===== src/rtl/hazard_forward_unit.sv =====
// EX-stage operand forwarding plus load-use stall / taken-branch flush sequencing.
// Define HAZ_PERF_CNT_EN to build the saturating StallCount performance counter.
module hazard_forward_unit #(
    parameter int unsigned RA_W         = 5,
    parameter int unsigned NUM_SRC      = 2,
    parameter int unsigned REG_ZERO     = 31,
    parameter int unsigned LOAD_LAT     = 1,
    parameter int unsigned FLUSH_CYCLES = 1
) (
    input  logic                      Clk,
    input  logic                      RstN,
    input  logic                      Branching,
    input  logic [NUM_SRC*RA_W-1:0]   IFID_Src,
    input  logic                      IDEX_MemRead,
    input  logic [RA_W-1:0]           IDEX_WriteRegister,
    input  logic [NUM_SRC*RA_W-1:0]   IDEX_Src,
    input  logic                      EXMEM_RegWrite,
    input  logic                      MEMWB_RegWrite,
    input  logic [RA_W-1:0]           EXMEM_WriteRegister,
    input  logic [RA_W-1:0]           MEMWB_WriteRegister,
    output logic [2*NUM_SRC-1:0]      ForwardSel,
    output logic                      Stall,
    output logic                      Flush,
    output logic [15:0]               StallCount
);

    localparam logic [RA_W-1:0] ZERO_REG     = RA_W'(REG_ZERO);
    localparam logic [3:0]      FLUSH_RELOAD = (FLUSH_CYCLES > 1) ? 4'(FLUSH_CYCLES - 2) : 4'd0;
    localparam logic [3:0]      STALL_RELOAD = (LOAD_LAT > 1)     ? 4'(LOAD_LAT - 2)     : 4'd0;

    typedef enum logic [1:0] {
        S_RUN,
        S_STALL,
        S_FLUSH
    } state_e;

    state_e     state_q, state_d;
    logic [3:0] cnt_q, cnt_d;
    logic       load_use;

    always_comb begin
        ForwardSel = '0;
        if (RstN && !Branching) begin
            for (int unsigned i = 0; i < NUM_SRC; i++) begin
                if (EXMEM_RegWrite && EXMEM_WriteRegister == IDEX_Src[i*RA_W +: RA_W]
                    && IDEX_Src[i*RA_W +: RA_W] != ZERO_REG) begin
                    ForwardSel[2*i +: 2] = 2'b10;
                end else if (MEMWB_RegWrite && MEMWB_WriteRegister == IDEX_Src[i*RA_W +: RA_W]
                             && IDEX_Src[i*RA_W +: RA_W] != ZERO_REG) begin
                    ForwardSel[2*i +: 2] = 2'b01;
                end
            end
        end
    end

    always_comb begin
        load_use = 1'b0;
        for (int unsigned i = 0; i < NUM_SRC; i++) begin
            if (IDEX_MemRead && IDEX_WriteRegister != ZERO_REG
                && IDEX_WriteRegister == IFID_Src[i*RA_W +: RA_W]) begin
                load_use = 1'b1;
            end
        end
    end

    always_ff @(posedge Clk or negedge RstN) begin
        if (!RstN) begin
            state_q <= S_RUN;
            cnt_q   <= '0;
        end else begin
            state_q <= state_d;
            cnt_q   <= cnt_d;
        end
    end

    // Detection cycle already counts as the first stall/flush cycle, hence the -2 reloads.
    always_comb begin
        state_d = state_q;
        cnt_d   = cnt_q;
        if (Branching) begin
            if (FLUSH_CYCLES > 1) begin
                state_d = S_FLUSH;
                cnt_d   = FLUSH_RELOAD;
            end else begin
                state_d = S_RUN;
            end
        end else begin
            case (state_q)
                S_RUN: begin
                    if (load_use && LOAD_LAT > 1) begin
                        state_d = S_STALL;
                        cnt_d   = STALL_RELOAD;
                    end
                end
                S_STALL, S_FLUSH: begin
                    if (cnt_q == '0) begin
                        state_d = S_RUN;
                    end else begin
                        cnt_d = cnt_q - 4'd1;
                    end
                end
                default: state_d = S_RUN;
            endcase
        end
    end

    always_comb begin
        Stall = 1'b0;
        Flush = 1'b0;
        if (RstN) begin
            case (state_q)
                S_RUN: begin
                    if (Branching) begin
                        Flush = 1'b1;
                    end else if (load_use) begin
                        Stall = 1'b1;
                    end
                end
                S_STALL: begin
                    if (Branching) begin
                        Flush = 1'b1;
                    end else begin
                        Stall = 1'b1;
                    end
                end
                S_FLUSH: Flush = 1'b1;
                default: ;
            endcase
        end
    end

`ifdef HAZ_PERF_CNT_EN
    logic [15:0] stall_cnt_q, stall_cnt_d;

    always_comb begin
        stall_cnt_d = stall_cnt_q;
        if (Stall && stall_cnt_q != '1) begin
            stall_cnt_d = stall_cnt_q + 16'd1;
        end
    end

    always_ff @(posedge Clk or negedge RstN) begin
        if (!RstN) begin
            stall_cnt_q <= '0;
        end else begin
            stall_cnt_q <= stall_cnt_d;
        end
    end

    assign StallCount = stall_cnt_q;
`else
    assign StallCount = '0;
`endif

endmodule


===== config.mk =====
export PLATFORM = ihp-sg13g2
export DESIGN_NAME = hazard_forward_unit
export DESIGN_NICKNAME = d
export VERILOG_FILES = /design/src/rtl/hazard_forward_unit.sv
export SDC_FILE = /design/constraint.sdc
export NUM_CORES = 1
export LEC_CHECK = 0
export BUFFER_PORTS_ARGS = -buffer_cell sg13g2_buf_2
export CORE_AREA = 18 18 81 84
export DETAILED_ROUTE_END_ITERATION = 7
export DIE_AREA = 0 0 99 102
export PLACE_DENSITY = 0.54
export SLEW_MARGIN = 5
export SYNTH_ARGS = -nofsm -noshare
export SYNTH_HDL_FRONTEND = slang
export SYNTH_SLANG_ARGS = --single-unit

===== constraint.sdc =====
create_clock -name Clk -period 0.8 [get_ports Clk]
set_input_delay 0.12 -clock Clk [delete_from_list [all_inputs] [get_ports Clk]]
set_output_delay 0.12 -clock Clk [all_outputs]
set_load 0.02 [all_outputs]

# Word-level counts from Yosys, hierarchy flattened
# Cells that the tools add are included.
# totals
regBits	6
latchBits	0
mem_bits_rw	0
romBits	0
in_bits	41
out_inout_bits	22
wordCells	55
memories	0
# op_classes
n_addsub	1
mul	0
div	0
n_lt_le_gt_ge	0
eq_ne	13
shift	0
mux	18
bitwise	2
n_reduce_logical	19
# ops
op	n
$eq 5x5->1	6
$ne 5x5->1 const B	3
$logic_and 1x1->1	12
$mux 1	10
$mux 2	4
$logic_not 4->1	1
$mux 4	1
$pmux 1 s2	2
$pmux 2 s2	1
$reduce_or 2->1	2
$sub 4x1->4 const B	1
$ne 3x3->1 const B	1
$reduce_and 3->1	1
$eq 2x1->1 const B	1
$eq 2x2->1 const B	1
$logic_not 2->1	1
$ne 2x2->1 const B	1
$not 1->1	2
$reduce_and 2->1	1
$logic_not 1->1	1

# Depth between registers and ports, before layout
# Gate-level depths: netlist (run 1).
# depth
ltp_word	9
mapped_depth	4
ltp_nobuf	4

# Least setup slack after synthesis (run 1)
# OpenSTA, ideal clock, no wires.
# synth_path
path_type	input-to-output
startpoint	input port RstN
endpoint	output port ForwardSel[2]
arrival_time_ns	0.744
t_required_ns	0.680
setup_slack_ns	-0.064
path_stages	4
path_buffers	0
path_cell_list	nor2b_2 > and2_1 > nand4_1 > nor4_1
# synth_via
elab_chain_cells	2
# synth_rtl
element	line_no	source
from (decl)	11	input logic RstN,
$logic_and 1x1->1	43	if (RstN && !Branching) begin
$mux 4	43	
to (decl)	21	output logic [2*NUM_SRC-1:0] ForwardSel,
# No other way between the ends.

# Worst setup path after layout (run 1)
# layout_path
startpoint	input port EXMEM_WriteRegister[1]
endpoint	output port ForwardSel[3]
# layout_via
elab_chain_cells	5
# layout_rtl
element	line_no	source
from (decl)	19	input logic [RA_W-1:0] EXMEM_WriteRegister,
$eq 5x5->1	45	if (EXMEM_RegWrite && EXMEM_WriteRegister == IDEX_Src[i*RA_W +: RA_W]
$logic_and 1x1->1	45	
$logic_and 1x1->1	46	&& IDEX_Src[i*RA_W +: RA_W] != ZERO_REG) begin
$mux 2	45	
$mux 4	43	
# No other way between the ends.

==> impl_results.md, run 1 <==
- Outcome: finished, violations left
- Failing checks: setup timing
- Count leader, synth: xnor2_1
- WL Metal3: 1.48 mm
- Dpl hpwl: 3.04 mm
- Worst Path Arrival: 840 ps
- Sequential Area: 0 um^2
- Initial antenna violation count: 0
- Hold/Removal Path Class: in -> out
- Initial drt markers: 18
- Total leakage power: 153 nW
- Worst slew pin tran: 159 ps
- Fill cells: 257
- P_seq: 0 mW
- Core Rows: 17
- Num sequential: 0
- Post-Synthesis Cells: 74
- Fmax achieved: 1040 MHz
- Maxcap violations: 0
- Avg Cell Area, Syn: 11.4 um^2
- Dominant cell type by area after synthesis: xnor2_1
- Via density: 4.34
- Die Area: 0.0101 mm^2
- Layout cell share with drive strength beyond 1: 0.421
- Yosys cell types: 16
- Grt total ovfl: 0
- Final min period: 962 ps
- # Taps: 0
- Metal4 WL post-DR: 0 um
- DRT Metal2 WL: 2.03 mm
- Cts hold-fix bufs: 0
- Comb power: 0.343 mW
- Fin nets: 183
- Seq/Total Area, Yosys: 0
- Sw Ratio: 0.396
- Chip Height: 102 um
- Fin area: 0.00184 mm^2
- Hold Violations, Final: 0
- Starting Density: 0.210
- Gate power share: 1.000
- Reported net switching power: 0.136 mW
- Post-DRT Antenna Nets: 0
- Number of global-route vias before repair: 697
- Most area-consuming cells after synthesis: xnor2_1, xor2_1, buf_1
- Max layer used: Metal3
- Relative max-transition margin: 0.937
- ANT cells: 0
- Via Count: 608
- PD cells: 187 mW/mm^2
- Fin cells: 140
- RSZ-0062 raised after global routing: true
- Synth top area share: 0.311
- Ports: 63
- Area taken by multi-input logic gates: 758 um^2
- P_int: 0.207 mW
- Area grow syn2layout: 119%
- Avg WL per Cell: 25.1 um
- Crit end category: output pin
- Ys Warns: 1
- Total power: 0.343 mW
- Drt first pass iters: 4
- Reg power frac: 0
- DRT Wirelength: 3.51 mm
- Pin count of the biggest net entering global routing: 4
- Gr usage total: 0.0435
- Crit share post-route: 1.20
- Final Wtd Congestion: 0.547
- Crit Path Class: in -> out
- Clock buf count: 0
- Residual DRC: 0
- Mapped cell area: 840 um^2
- Commonest cells post-synth: xnor2_1, buf_1, xor2_1
- Critical Path Start Type: input pin
- Max VDD drop: 1200 uV
- Placed Cells: 138
- Worst EP required: 680 ps
- Post-DP Area: 0.00141 mm^2
- Slew Limit Fails: 0
- # setup viols final: 5
- CP Max Fanout: 2
- Global-route wire length before repair: 4.92 mm
- Number of I/O port buffers: 46
- Core ar.: 0.00401 mm^2
- Max-fanout violation count: 0
- Final worst slack: -162 ps
- Die Wd: 99 um
- Max power group: combinational logic
- Worst hold margin: 455 ps
stage by stage:
step	worst slack, ps	setup TNS [ps]	utilization
floorplan	-6.99	-9.40	-
global placement	-187	-743	0.352
detailed placement	-179	-768	0.352
CTS	-160	-596	0.435
global route	-203	-855	0.458
finish	-162	-558	0.458
final cells by class:
cell class / count / area share
Inverter: 1 / 0.00296
Multi-Input combinational cell: 56 / 0.413
Tie cell: 16 / 0.0632
Timing Repair Buffer: 67 / 0.521
power groups by stage:
| stage | combinational [mW] | sequential, mW | clock [mW] |
|---|---|---|---|
| after floorplan | 0.135 | 0 | 0 |
| after global placement | 0.243 | 0 | 0 |
| after detailed placement | 0.247 | 0 | 0 |
| after CTS | 0.315 | 0 | 0 |
| after global routing | 0.366 | 0 | 0 |
kinds of logic (layout without fill, tap and decap cells):
group	count (synthesis)	in the layout	share of synthesized area
AO/OA/AOI/OAI	1	1	0.0173
AND/OR/NAND/NOR	25	25	0.311
other	1	16	0.00864
buffers and inverters	17	68	0.145
XOR/XNOR	30	30	0.518
per-layer routing:
metal	up-vias	GRT usage
Metal5	-	0
Metal4	0	0
Metal3	0	0.0661
Metal2	259	0.112
Metal1	349	-
placed cells by master (no fill, tap or decap):
master / netlist / final
xor2_1: 12 / 12
xnor2_1: 18 / 18
inv_1: 1 / 1
nand2_1: 2 / 2
nor3_2: 0 / 3
and2_1: 5 / 5
nor4_2: 1 / 3
buf_8: 0 / 11
and4_1: 2 / 2
nor2_2: 0 / 1
tielo: 1 / 16
buf_2: 0 / 34
nor2b_2: 1 / 1
buf_1: 16 / 16
a221oi_1: 1 / 1
nand3_1: 3 / 3
nand4_1: 5 / 5
buf_16: 0 / 6
worst paths after layout:
path / start / cells after the start / slack, ps / end
max: EXMEM_WriteRegister[1] / 6 / -160 / ForwardSel[3]
min: IDEX_MemRead / 4 / 450 / Stall
critical path, stage by stage:
cell and delay, ps:
buf_16 50, xnor2_1 80, nand4_1 150, nor4_2 210, and2_1 140, buf_8 80
what timing repair did:
item	in CTS	in global routing
gates resized for setup	23	7
setup buffers	2	1
pin swaps	17	11
endpoints found under the setup margin	5	5
(Power assumes the default switching activity.)
==> inputs of run 2 (changes only) <==
- BUFFER_PORTS_ARGS: -buffer_cell sg13g2_buf_2 -> not set
- DONT_BUFFER_PORTS: not set -> 1
- PLACE_DENSITY: 0.54 -> 0.35
==> impl_results.md, run 2 (synthesized netlist as in run 1, its figures left out) <==
- Sequential Area: 0 um^2 (unchanged)
- Ports: 63 (unchanged)
- Final min period: 819 ps (-143 ps)
- CP Max Fanout: 2 (unchanged)
- Core ar.: 0.00401 mm^2 (unchanged)
- Post-DRT Antenna Nets: 0 (unchanged)
- Most used cell, CP: nor4_2
- DRT Wirelength: 2.72 mm (-23%)
- Max-fanout violation count: 0 (unchanged)
- Core Rows: 17 (unchanged)
- Pin count of the biggest net entering global routing: 4 (unchanged)
- Drt first pass iters: 4 (unchanged)
- ANT cells: 0 (unchanged)
- Finished Core Util: 0.239 (-0.219)
- Critical Path Start Type: input pin
- Total leakage power: 190 nW (+24%)
- Initial antenna violation count: 0 (unchanged)
- Via Count: 404 (-34%)
- Commonest non-fill, non-tap cell in the layout: xnor2_1
- Relative max-transition margin: 0.936 (about the same)
- Crit end category: output pin
- Sw Ratio: 0.533 (+0.137)
- P_seq: 0 mW
- Reported net switching power: 0.0760 mW (-44%)
- Reg power frac: 0 (unchanged)
- Num sequential: 0 (unchanged)
- CP top delay family: simple AND/OR/NAND/NOR gates
- Area grow syn2layout: 14.0%
- Comb power: 0.142 mW (-59%)
- Final worst slack: -18.7 ps (+143 ps)
- Die Wd: 99 um (unchanged)
- Total power: 0.143 mW (-58%)
- Gate power share: 0.999 (about the same)
- P_int: 0.0663 mW (-68%)
- Initial drt markers: 19 (+1)
- Gr usage total: 0.0355 (-0.00803)
- Crit share post-route: 1.02 (-0.179)
- Worst EP required: 680 ps (about the same)
- # setup viols final: 3 (-2)
- Outcome: finished, violations left
- Clock buf count: 0 (unchanged)
- Worst slew pin tran: 160 ps (+1.44 ps)
- Grt total ovfl: 0 (unchanged)
- Crit Path Class: in -> out
- Fill cells: 300 (+17%)
- Number of global-route vias before repair: 489 (-30%)
- Slew Limit Fails: 0 (unchanged)
- Chip Height: 102 um (unchanged)
- Number of I/O port buffers: 0 (-100%)
- PD cells: 149 mW/mm^2 (-20%)
- Bufs and invs on worst path: 1 (-1)
- Starting Density: 0.210 (unchanged)
- Avg WL per Cell: 33.6 um (+34%)
- Hold Violations, Final: 0 (unchanged)
- Maxcap violations: 0 (unchanged)
- Residual DRC: 0 (unchanged)
- CP cell instances: xnor2_1 > nand4_1 > nor4_2 > nor4_2 > buf_2
- Largest stage delay, worst path: 160 ps (-50 ps)
- # Taps: 0 (unchanged)
- Via density: 4.99 (+15%)
- Max VDD drop: 1810 uV (+50%)
- Critical path's slowest cell: nand4_1
- Worst Path Arrival: 700 ps (-140 ps)
- Layout cell share with drive strength beyond 1: 0.148 (-0.273)
- Final Wtd Congestion: 0.547 (about the same)
- Global-route wire length before repair: 3.96 mm (-20%)
- Die Area: 0.0101 mm^2 (unchanged)
- Most frequent cells in the layout: xnor2_1, tielo, xor2_1
- Failing checks: setup timing
- Fin nets: 124 (-32%)
- Hold/Removal Path Class: in -> out
- RSZ-0062 raised after global routing: true
- Max power group: combinational logic
- Fmax achieved: 1220 MHz (+17%)
run 2: cell types whose count changed in the layout (fill, tap and decap cells not counted), sizes merged:
cell,delta
buf,-59
run 2: final timing paths:
path / start / to / slack (ps) / depth (start not counted)
setup / recovery: EXMEM_WriteRegister[4] / ForwardSel[2] / -20 / 5
hold / removal: RstN / Flush / 340 / 1
run 2: per-stage QoR:
stage | cell area (um^2) | hold WS, ps | instances | TNS, ps | setup slack [ps]
3_5_place_dp | 924 | 345 | 80 | -247 | -61.8
4_1_cts | 951 | 345 | 80 | -120 | -47.3
3_3_place_gp | 924 | 347 | 80 | -268 | -77.9
2_1_floorplan | 967 | 331 | 89 | -9.40 | -6.99
5_1_grt | 958 | 351 | 81 | -388 | -112
6_report | 958 | 342 | 81 | -44.2 | -18.7
run 2: layer usage:
metal | share of wire | routed length, um | global-route usage
Metal4 | 0.0029 | 8 | 0
Metal5 | 0 | 0 | 0
Metal3 | 0.43 | 1170 | 0.0554
Metal2 | 0.57 | 1550 | 0.0898
run 2: cell type report:
type | count | area (um^2) | area share
Timing Repair Buffer | 8 | 78.0 | 0.0814
Tie cell | 16 | 116 | 0.121
Multi-Input combinational cell | 56 | 758 | 0.792
Inverter | 1 | 5.44 | 0.00568
run 2: power groups by stage:
| stage | sequential, mW | clock, mW | combinational (mW) |
|---|---|---|---|
| 2_1_floorplan | 0 | 0 | 0.135 |
| 3_3_place_gp | 0 | 0 | 0.132 |
| 3_5_place_dp | 0 | 0 | 0.133 |
| 4_1_cts | 0 | 0 | 0.139 |
| 5_1_grt | 0 | 0 | 0.158 |
run 2: timing repair:
| item | in CTS | in global routing |
|---|---|---|
| pin swaps | 9 | 2 |
| hold buffers | 0 | 0 |
| setup endpoints to repair | 5 | 5 |
| resized for setup | 5 | 0 |
| endpoints found under the hold margin | 0 | 0 |
| setup buffers | 1 | 1 |
